<file path="config.mk">
export PLATFORM = asap7
export DESIGN_NAME = scrambler_flat
export DESIGN_NICKNAME = d
export VERILOG_FILES = /design/src/rtl/scrambler_if.sv /design/src/rtl/scrambler.sv /design/src/flat_wrapper.sv
export SDC_FILE = /design/constraint.sdc
export NUM_CORES = 1
export LEC_CHECK = 0
export BUFFER_PORTS_ARGS = -buffer_cell BUFx4_ASAP7_75t_R
export CORE_UTILIZATION = 55
export CORNER = WC
export DETAILED_ROUTE_END_ITERATION = 7
export PLACE_DENSITY_LB_ADDON = 0.1
export SLEW_MARGIN = 30
export SYNTH_ARGS = -nofsm -noshare
export SYNTH_HDL_FRONTEND = slang
export SYNTH_SLANG_ARGS = --single-unit
</file>
<file path="constraint.sdc">
# times in ps, capacitances in fF
create_clock -name i_clk -period 610 [get_ports i_clk]
set_input_delay 122 -clock i_clk [delete_from_list [all_inputs] [get_ports i_clk]]
set_output_delay 122 -clock i_clk [all_outputs]
set_load 5 [all_outputs]
</file>
<file path="src/rtl/scrambler_if.sv">
// scrambler_if: valid/ready word stream into the scrambler and scrambled word stream out of it
interface scrambler_if #(parameter int unsigned WS = 7);
  logic i_valid, o_ready, i_start, o_valid, i_ready, o_start;
  logic [WS-1:0] i_word, o_word;
  modport slave (input i_valid, i_start, i_word, i_ready, output o_ready, o_valid, o_start, o_word);
  modport master (output i_valid, i_start, i_word, i_ready, input o_ready, o_valid, o_start, o_word);
endinterface

</file>
<file path="src/rtl/scrambler.sv">
// scrambler: multiplicative LFSR scrambler, one registered word per accepted word; SCRAMBLER_SYNC_EN prefixes each frame with SYNC_WORD
module scrambler #(
  parameter int unsigned WS = 7,
  parameter int unsigned LN = 31,
  parameter logic [LN-1:0] TAPS = 31'h0000_2001,
  parameter logic [LN-1:0] INITIAL_FILL = {{(LN-1){1'b0}}, 1'b1},
  parameter logic [WS-1:0] SYNC_WORD = 7'h4E
) (
  input logic i_clk,
  input logic i_reset_n,
  scrambler_if.slave bus
);
  logic slot_free, accept, load_fill, data_start;
  logic o_valid_q, o_valid_d, o_start_q, o_start_d;
  logic [WS-1:0] o_word_q, o_word_d, y_w;
  logic [LN-1:0] sreg_q, sreg_d, s_w;
  assign slot_free = !o_valid_q || bus.i_ready;
  assign accept = bus.i_valid && bus.o_ready;
`ifdef SCRAMBLER_SYNC_EN
  typedef enum logic {S_DATA, S_HDR} state_t;
  state_t state_q, state_d;
  logic hdr_load;
  assign bus.o_ready = slot_free && (state_q == S_HDR || !bus.i_start);
  assign load_fill = state_q == S_HDR;
  assign data_start = 1'b0;
  assign hdr_load = state_q == S_DATA && bus.i_valid && bus.i_start && slot_free;
  // frame state register
  always_ff @(posedge i_clk or negedge i_reset_n)
    if (!i_reset_n) state_q <= S_DATA;
    else state_q <= state_d;
  // a pending start word first emits the header, then is scrambled when accepted
  always_comb state_d = hdr_load ? S_HDR : (state_q == S_HDR && accept) ? S_DATA : state_q;
`else
  logic unused_sync;
  assign unused_sync = ^SYNC_WORD;
  assign bus.o_ready = slot_free;
  assign load_fill = bus.i_start;
  assign data_start = bus.i_start;
`endif
  // scramble one word bit by bit, first bit in time is i_word[0] and lands in y_w[WS-1]
  always_comb begin
    s_w = load_fill ? INITIAL_FILL : sreg_q;
    y_w = '0;
    for (int j = 0; j < WS; j++) begin
      y_w[WS-1-j] = bus.i_word[j] ^ (^({1'b0, s_w[LN-1:1]} & TAPS));
      s_w = {y_w[WS-1-j], s_w[LN-1:1]};
    end
  end
  // output slot: load on accept (or header), drain when downstream takes it, hold while stalled
  always_comb begin
    o_valid_d = accept ? 1'b1 : o_valid_q && !bus.i_ready;
    o_word_d = accept ? y_w : o_word_q;
    o_start_d = accept ? data_start : o_start_q && o_valid_d;
    sreg_d = accept ? s_w : sreg_q;
`ifdef SCRAMBLER_SYNC_EN
    o_valid_d = hdr_load ? 1'b1 : o_valid_d;
    o_word_d = hdr_load ? SYNC_WORD : o_word_d;
    o_start_d = hdr_load ? 1'b1 : o_start_d;
`endif
  end
  // output register and LFSR state
  always_ff @(posedge i_clk or negedge i_reset_n)
    if (!i_reset_n) begin
      o_valid_q <= 1'b0;
      o_start_q <= 1'b0;
      o_word_q <= '0;
      sreg_q <= INITIAL_FILL;
    end else begin
      o_valid_q <= o_valid_d;
      o_start_q <= o_start_d;
      o_word_q <= o_word_d;
      sreg_q <= sreg_d;
    end
  assign bus.o_valid = o_valid_q;
  assign bus.o_start = o_start_q;
  assign bus.o_word = o_word_q;
endmodule

</file>
<file path="src/flat_wrapper.sv">
// flat-port wrapper written by rule: the top's interface ports become plain ports
module scrambler_flat 
#(
  parameter int unsigned WS = 7,
  parameter int unsigned LN = 31,
  parameter logic [LN-1:0] TAPS = 31'h0000_2001,
  parameter logic [LN-1:0] INITIAL_FILL = {{(LN-1){1'b0}}, 1'b1},
  parameter logic [WS-1:0] SYNC_WORD = 7'h4E
)
  (i_clk, i_reset_n, bus_i_valid, bus_i_start, bus_i_word, bus_i_ready, bus_o_ready, bus_o_valid, bus_o_start, bus_o_word);
  scrambler_if #(.WS(WS)) bus_i ();
  input logic i_clk;
  input logic i_reset_n;
  input wire logic [$bits(bus_i.i_valid)-1:0] bus_i_valid;
  input wire logic [$bits(bus_i.i_start)-1:0] bus_i_start;
  input wire logic [$bits(bus_i.i_word)-1:0] bus_i_word;
  input wire logic [$bits(bus_i.i_ready)-1:0] bus_i_ready;
  output wire logic [$bits(bus_i.o_ready)-1:0] bus_o_ready;
  output wire logic [$bits(bus_i.o_valid)-1:0] bus_o_valid;
  output wire logic [$bits(bus_i.o_start)-1:0] bus_o_start;
  output wire logic [$bits(bus_i.o_word)-1:0] bus_o_word;
  assign bus_i.i_valid = bus_i_valid;
  assign bus_i.i_start = bus_i_start;
  assign bus_i.i_word = bus_i_word;
  assign bus_i.i_ready = bus_i_ready;
  assign bus_o_ready = bus_i.o_ready;
  assign bus_o_valid = bus_i.o_valid;
  assign bus_o_start = bus_i.o_start;
  assign bus_o_word = bus_i.o_word;
  scrambler #(.WS(WS), .LN(LN), .TAPS(TAPS), .INITIAL_FILL(INITIAL_FILL), .SYNC_WORD(SYNC_WORD)) u_core (.i_clk(i_clk), .i_reset_n(i_reset_n), .bus(bus_i));
endmodule
</file>
==> results of run 1 <==
==> synthesized netlist by cell type (all sizes together) <==
cell / instances / share of area
OR3: 23 / 0.085
AOI211: 14 / 0.10
OAI21: 24 / 0.12
NOR2: 1 / 0.0037
AO21: 1 / 0.0037
OR2: 1 / 0.0037
BUF: 16 / 0.063
AND3: 1 / 0.0037
AND4: 7 / 0.030
DFFASRHQN: 32 / 0.51
OA21: 1 / 0.0043
TIEHI: 1 / 0.0018
XOR2: 7 / 0.047
INV: 11 / 0.020
==> worst register-to-register path: stages (launching register included) <==
cell and delay [ps]:
DFFASRHQNx1 114, OAI21x1 21, BUFx2 43, BUFx10 47
BUFx10 47, OR3x1 53, OAI21x1 15
==> placed cells by master, fill, tap and decap left out, types with 2 or more instances in the layout <==
cell type,count
BUFx6f,2
OAI21x1,24
INVx1,11
OR3x1,23
XOR2x2,7
AND4x1,7
BUFx4,21
BUFx8,2
AOI211x1,14
TIEHIx1,32
BUFx2,6
DFFASRHQNx1,32
BUFx10,2
==> metrics by stage <==
step / instance area (µm²) / utilization / hold WS (ps) / total power, µW
global route: 28.6 / 0.675 / 54.0 / 121
floorplan: 25.1 / - / 77.7 / 79.5
finish: 28.6 / 0.675 / 58.4 / 117
CTS: 27.9 / 0.659 / 58.5 / 116
global placement: 27.2 / 0.642 / 79.7 / 85.5
detailed placement: 27.2 / 0.642 / 80.8 / 86.3
==> power groups by stage <==
stage / Sequential (µW) / Combinational, µW / Clock [µW]
finish: 53.5 / 33.1 / 30.3
global route: 54.1 / 34.7 / 32.1
CTS: 53.4 / 31.8 / 30.6
detailed placement: 54.5 / 31.8 / 0
global placement: 54.3 / 31.2 / 0
floorplan: 53.2 / 26.3 / 0
==> area by class of cell <==
cell class                 count  area [µm²]  area share
tie                           32        1.40      0.0490
multi-input combinational     80        9.55       0.334
inverter                      11       0.481      0.0168
sequential                    32        12.1       0.424
timing repair buffer          26        2.92       0.102
tap                           48        1.40      0.0490
clock buffer                   7       0.714      0.0250
==> how the worst max path moves through the flow <==
stage / end / depth (start not counted)
3_5_place_dp: u_core.bus.o_word[0]$_DFFE_PN0P_ / 5
2_1_floorplan: u_core.sreg_q[19]$_DFFE_PN0P_ / 4
6_report: bus_o_ready / 3
5_1_grt: bus_o_ready / 3
4_1_cts: bus_o_ready / 3
3_3_place_gp: u_core.bus.o_word[0]$_DFFE_PN0P_ / 5
==> cells by family (layout without fill, tap and decap cells) <==
family                    Yosys count  after routing  synth area share
buffers and inverters              27             44            0.0836
xor gates and xnor gates            7              7            0.0474
and+or+nand+nor                    33             33             0.126
AOI/OAI and AO/OA                  40             40             0.229
other                               1             32           0.00185
DFF                                32             32             0.512
==> sequential cells by signal, indices dropped and copies added, names as in the netlist <==
register,cells
u_core.bus.o_valid,1
u_core.sreg_q,24
u_core.bus.o_word,6
u_core.bus.o_start,1
==> layer usage <==
layer | track usage | wire (µm) | share of wire
M3 | 0.130 | 203 | 0.51
M2 | 0.169 | 151 | 0.38
M4 | 0.0214 | 32 | 0.080
M7 | 0 | 0 | 0
M5 | 0.0339 | 14 | 0.035
M6 | 0 | 0 | 0
==> out/results.ini, run 1 <==
[outcome]
status = finished clean

[power_and_ir_drop]
peakVddDrop_mv = 0.844
switching_share = 0.344
p_switching_uw = 40.2
comb_power_share = 0.283
power.leakage_uw = 0.256
clkPwrFrac = 0.259
internal_power_uw = 76.5
seq_power_share = 0.458
power.density_mw_per_mm2 = 4090

[clock_tree]
clockBufferDepth = 2
clock_latency_ps = 74
cts_sinks = 32
clock-root-buffer = BUFx2
cts_resized = 0
cts_hold_buf = 0
cts-buffers-inserted = 5
post-cts-setup-buffers = 0
path_clk_slew_ps = 44
htreeDepth = 2
tritoncts = done

[timing]
drv_slew = 0
fin_skew_ps = 6.50
post-route-min-period_ps = 426
rsz0062_at_grt = no
period_share = 0.698
worstMarginPinSlew_ps = 177
fmax_mhz = 2350
setup_ws_ps = 184
slew_headroom = 0.447
hold_viol_final = 0
fin_tns_setup_ps = 0
setup_viol = 0

[finish]
drive_gt1_frac = 0.223
areaGrowthSynthToFinish_pct = 20.6
num_antenna_cells = 0
nNetsFinal = 200
nFillCells = 216
layout.cells.non_filler = 236

[detailed_routing]
num_vias = 1488
drc = 0
dr.first_iter.drc_count = 35
wl_um = 401
viasPerCell = 6.31
wire_per_inst_um = 1.70
drt-pass1-iter-count = 3
ant_nets = 0

[global_route]
grt_pass1_vias = 1342
grt_use_total = 0.0720
grt_max_degree = 38
grt_overflow_total = 0
grt_pass1_wl_um = 679

[min_path]
hold_class = primary input to async pin

[setup_path]
worstSetupStartpointType = register
end_kind = primary output
startpoint = u_core.bus.o_valid$_DFF_PN0_
crit_buf_inv = 2
r2r_start = u_core.bus.o_valid$_DFF_PN0_
slowest_stage = DFFASRHQNx1
slowest_delay_ps = 121
rr_worst_depth = 6
cp_data_required_time_ps = 488
crit_fanout = 4
r2r-end = u_core.sreg_q[19]$_DFFE_PN0P_
worstPathArrival_ps = 304
crit_type = register to primary output
r2r_setup_slack_ps = 239
path_cells = NOR2x1, INVx1, BUFx4
cp_top_family = flip-flops

[yosys]
synth_cell_type_count = 18
netlist_area_um2 = 23.7
netlist_instances = 140
synth-seq-cells = 32
synth_area_per_cell_um2 = 0.169
yosysSeqAreaShare = 0.512
synthesis.yosys.warnings = 1

[place]
place.gp.congestion = 0.485
hpwl_um = 273
port_buffers = 21
placed_cells = 225
pre_cts_ws_ps = 183

[run]
drv_cap = 0

[floorplanning]
placementRows = 24
ios = 22
dieArea_um2 = 73.4
die_y_um = 8.57
die_w_um = 8.57
initial_core_util = 0.560
fp.coreArea_um2 = 42.3

Note: power is estimated with default switching activity, not from simulation.
==> inputs of run 2 (changes only) <==
Settings changed: ABC_AREA set to 1.
Clock period 610 ps to 440 ps, I/O delays scaled along.
==> run 2 against run 1 <==
Net effect:
- synthesized cell count up 19%
- total power up 57%
- clock power up 38%
- first-iteration DRC count down 2.9%
- cell count up 10%
- clock skew about the same
- global-route usage down 0.36 points
- cell area up 2.2%
- non-clock buffer count down 3
- combinational power up 79%
- flip-flop and latch count unchanged
- critical path type unchanged
- largest cell class unchanged
- largest power group unchanged
==> out/results.ini, run 2 <==
[setup_path]
crit_buf_inv = 2
rr_worst_depth = 4
slowest_stage = DFFASRHQNx1
r2r-end = u_core.sreg_q[12]$_DFFE_PN0P_
slowest_delay_ps = 111
crit_cells = 3
crit_fanout = 3
crit_type = register to primary output
cp_top_family = flip-flops
worstSetupStartpointType = register
end_kind = primary output
path_cells = NOR2x1, INVx1, BUFx4
r2r_start = u_core.bus.o_valid$_DFF_PN0_
worstPathArrival_ps = 277
r2r_setup_slack_ps = 88
cp_data_required_time_ps = 352

[timing]
hold_viol_final = 0
period_share = 0.828
setup_ws_ps = 75.5
fin_skew_ps = 6.48
setup_viol = 0
slew_headroom = 0.458
fin_tns_setup_ps = 0
worstMarginPinSlew_ps = 173
post-route-min-period_ps = 365
rsz0062_at_grt = no
drv_slew = 0
fmax_mhz = 2740

[detailed_routing]
wire_per_inst_um = 1.47
ant_nets = 0
wl_um = 383
wl_m3_um = 195
viasPerCell = 5.87
dr.first_iter.drc_count = 34
drt-pass1-iter-count = 3
drc = 0
num_vias = 1526
m2_length_um = 148
wl_m4_um = 21

[global_route]
grt_use_total = 0.0684
grt_pass1_wl_um = 658
grt_overflow_total = 0
grt_max_degree = 38
grt_pass1_vias = 1417

[yosys]
synth_area_per_cell_um2 = 0.149
synth_top_area_share = 0.488
synth_cell_type_count = 16
yosysMostFrequentCell = DFFASRHQNx1
yosysSeqAreaShare = 0.488
synthTopCellsByArea = DFFASRHQNx1 49%, OA21x2 9.9%, OAI21x1 9.9%
netlist_area_um2 = 24.8
yosysTopAreaCell = DFFASRHQNx1
synth_common_cells = 32 x DFFASRHQNx1, 25 x INVx1, 24 x OA21x2
synth-seq-cells = 32
synthesis.yosys.warnings = 1
synthFlopType = DFFASRHQNx1
synthArstFlopShare = 1.00
netlist_instances = 167

[clock_tree]
clock-root-buffer = BUFx2
cts_sinks = 32
post-cts-setup-buffers = 0
path_clk_slew_ps = 44
clock_latency_ps = 73
cts-buffers-inserted = 5
tritoncts = done
clockBufferDepth = 2
cts_resized = 0
htreeDepth = 2
cts_hold_buf = 0

[floorplanning]
die_w_um = 8.72
die_y_um = 8.72
initial_core_util = 0.577
fp.coreArea_um2 = 43.0
ios = 22
dieArea_um2 = 76.0
placementRows = 24

[finish]
largest_reg_flops = 24
multiInputGateArea_um2 = 10.0
num_antenna_cells = 0
areaGrowthSynthToFinish_pct = 17.6
layout.cells.non_filler = 260
final_area_um2 = 29.2
nFillCells = 241
drive_gt1_frac = 0.297
regArea_um2 = 12.1
top_register = u_core.sreg_q
mostFrequentLayoutCells = 32 x DFFASRHQNx1, 32 x TIEHIx1, 25 x INVx1, 24 x OA21x2
nNetsFinal = 224

[place]
dpl-instance-area_um2 = 28.5
place.gp.congestion = 0.488
port_buffers = 21
placed_cells = 253
pre_cts_ws_ps = 73.5
hpwl_um = 283

[min_path]
hold_class = primary input to async pin

[power_and_ir_drop]
power.total_uw = 183
power.leakage_uw = 0.238
power.density_mw_per_mm2 = 6270
peakVddDrop_mv = 1.20

[outcome]
status = finished clean

[run]
drv_cap = 0

run 2: cell types whose count changed after synthesis, sizes merged:
cell / before / now
OA21: 1 / 24
OR3: 23 / 0
NAND2: 0 / 21
AOI21: 0 / 16
INV: 11 / 26
AOI211: 14 / 0
AND4: 7 / 0
OAI21: 24 / 21
AND3: 1 / 0
AO22: 0 / 1
OR2: 1 / 0
run 2: layout make-up:
type,instances,area share
repair buffers,23,0.0813
well taps,48,0.0479
multi-input cells,92,0.344
tie cells,32,0.0479
inverters,26,0.0394
flip-flops and latches,32,0.415
clock buffers,7,0.0245
run 2: through the flow:
step	hold slack, ps	util
2_1_floorplan	59.8	-
3_3_place_gp	88.5	0.662
3_5_place_dp	89.1	0.662
4_1_cts	25.6	0.679
5_1_grt	19.5	0.679
6_report	25.4	0.679
run 2: layer usage:
metal	up-vias	GRT usage	part of all wire
M7	-	0	0
M6	0	0	0
M5	0	0.0292	0.047
M4	23	0.0241	0.055
M3	62	0.133	0.51
M2	863	0.149	0.39
M1	578	-	-
run 2: power by group:
group          switching, µW  total [µW]  internal (µW)
Clock                   20.8        41.8           21.0
Sequential              10.0        82.3           72.2
Combinational           32.3        59.2           26.7
run 2: kinds of logic after synthesis:
family / after synthesis / synth area share
AOI/OAI and AO/OA: 63 / 0.282
buffers and inverters: 42 / 0.106
DFF: 32 / 0.488
xor gates and xnor gates: 7 / 0.0452
and+or+nand+nor: 22 / 0.0775
other: 1 / 0.00176
run 2: how the worst max path moves through the flow:
stage,end,from,slack [ps]
4_1_cts,bus_o_ready,u_core.bus.o_valid$_DFF_PN0_,72
3_3_place_gp,u_core.sreg_q[10]$_DFFE_PN0P_,bus_i_ready,77
2_1_floorplan,u_core.sreg_q[1]$_DFFE_PN0P_,u_core.bus.o_valid$_DFF_PN0_,146
6_report,bus_o_ready,u_core.bus.o_valid$_DFF_PN0_,75
5_1_grt,bus_o_ready,u_core.bus.o_valid$_DFF_PN0_,63
3_5_place_dp,u_core.sreg_q[12]$_DFFE_PN0P_,bus_i_ready,73
==> inputs of run 3 (changes only) <==
Settings changed: CORE_UTILIZATION 55 to 52.
Clock period 440 ps to 330 ps, I/O delays scaled along.
==> run 3 against run 2 <==
Net effect:
- worst hold slack got worse by 24 ps
- die area grew 4.5%
- the run now ends with negative setup slack unresolved
- clock-buffer cell count stayed put
- clock power increased by 26%
- utilization shrank 0.67 points
- combinational power is 53% higher
- setup slack got worse by 76 ps
==> out/results.ini, run 3 (synthesis results as in run 2) <==
[setup_path]
worstPathArrival_ps = 265
worstSetupStartpointType = register
end_kind = primary output
r2r_start = u_core.bus.o_valid$_DFF_PN0_
crit_type = register to primary output
r2r_setup_slack_ps = 6
r2r-end = u_core.bus.o_start$_DFF_PN0_
crit_fanout = 3
startpoint = u_core.bus.o_valid$_DFF_PN0_
cp_data_required_time_ps = 264
rr_worst_depth = 7
setup.worst_path.end = bus_o_ready

[timing]
setup_ws_ps = -0.638
setup_viol = 1
hold_viol_final = 0
post-route-min-period_ps = 331
fin_skew_ps = 6.35
slew_headroom = 0.627
holdWs_ps = 1.72
period_share = 1.00
drv_slew = 0
fmax_mhz = 3020
worstMarginPinSlew_ps = 119
rsz0062_at_grt = yes
fin_tns_setup_ps = -0.638

[detailed_routing]
wl_um = 418
drc = 0
num_vias = 1631
dr.first_iter.drc_count = 28
ant_nets = 0
drt-pass1-iter-count = 2
wire_per_inst_um = 1.47
viasPerCell = 5.72

[power_and_ir_drop]
peakVddDrop_mv = 1.87
power.total_uw = 252
power.density_mw_per_mm2 = 8110
power.leakage_uw = 0.268

[global_route]
grt_overflow_total = 0
grt_max_degree = 33
grt_pass1_vias = 1591
grt_pass1_wl_um = 693
grt_use_total = 0.0693

[floorplanning]
fp.coreArea_um2 = 46.3
die_y_um = 8.91
initial_core_util = 0.537
dieArea_um2 = 79.4
ios = 22
placementRows = 25
die_w_um = 8.91

[finish]
areaGrowthSynthToFinish_pct = 25.2
largest_reg_flops = 24
final_core_util = 0.672
top_register = u_core.sreg_q
num_antenna_cells = 0
nNetsFinal = 247
multiInputGateArea_um2 = 10.0
regArea_um2 = 12.1
final_area_um2 = 31.1
mostFrequentLayoutCells = 32 x DFFASRHQNx1, 32 x TIEHIx1, 27 x BUFx2, 25 x INVx1, 24 x OA21x2
drive_gt1_frac = 0.366
nFillCells = 240

[outcome]
status = finished, violations left
failed_checks = negative setup slack

[run]
drv_cap = 0

[clock_tree]
cts_sinks = 32
clock-root-buffer = BUFx2
tritoncts = done
clockBufferDepth = 2
clock_latency_ps = 74
htreeDepth = 2
cts-buffers-inserted = 5
path_clk_slew_ps = 46

[place]
port_buffers = 21
dpl-instance-area_um2 = 29.0
hpwl_um = 287
place.gp.congestion = 0.514

[min_path]
hold_class = primary input to async pin

-- run 3: cell count changes in the layout (fill, tap and decap cells not counted) --
cell    before  now
BUFx10       0    1
BUFx8        2    0
BUFx4       21   19
BUFx6f       1    5
BUFx2        5   27
-- run 3: cell type report --
class                   instances  share of cell area
well taps                      50              0.0469
tie cells                      32              0.0450
clock buffers                   7              0.0206
inverters                      26              0.0370
multi-input cells              92               0.323
repair buffers                 46               0.138
flip-flops and latches         32               0.390
-- run 3: metrics by stage --
| step | worst slack (ps) | std cells |
|---|---|---|
| final | -0.638 | 285 |
| after global routing | -14.3 | 285 |
| after CTS | -1.91 | 275 |
| after detailed placement | 31.4 | 259 |
| after global placement | 38.0 | 259 |
| after floorplan | 35.6 | 198 |
-- run 3: worst min path at each step --
stage,start,end
floorplan,i_reset_n,u_core.bus.o_start$_DFF_PN0_
global placement,u_core.sreg_q[21]$_DFFE_PN0P_,u_core.sreg_q[21]$_DFFE_PN0P_
detailed placement,u_core.sreg_q[11]$_DFFE_PN0P_,u_core.sreg_q[11]$_DFFE_PN0P_
CTS,i_reset_n,u_core.bus.o_word[3]$_DFFE_PN0P_
global route,i_reset_n,u_core.sreg_q[23]$_DFFE_PN0P_
finish,i_reset_n,u_core.sreg_q[23]$_DFFE_PN0P_
-- run 3: what timing repair did --
item,4_1_cts,5_1_grt
setup buffers,9,10
pin swaps,1,1
hold buffers,0,0
resized for setup,3,1
setup endpoints to repair,5,10
-- run 3: metal layers --
metal  vias up  global-route usage  routed length (µm)
M1         624                   -                   -
M2         916               0.138                 149
M3          68               0.147                 223
M4          23              0.0304                  32
M5           0              0.0225                  12
M6           0                   0                   0
M7           -                   0                   0
-- run 3: where the power goes --
group | switching, µW | leakage [µW] | internal (µW)
Sequential | 12.7 | 0.0783 | 96.3
Clock | 28.4 | 0.00990 | 24.3
Combinational | 46.7 | 0.180 | 43.7
Total | 87.8 | 0.268 | 164
-- run 3: worst max-delay path, stage by stage, from the launching register on --
cell	delay, ps
DFFASRHQNx1	113
NOR2x1	28
INVx1	19
BUFx6f	31
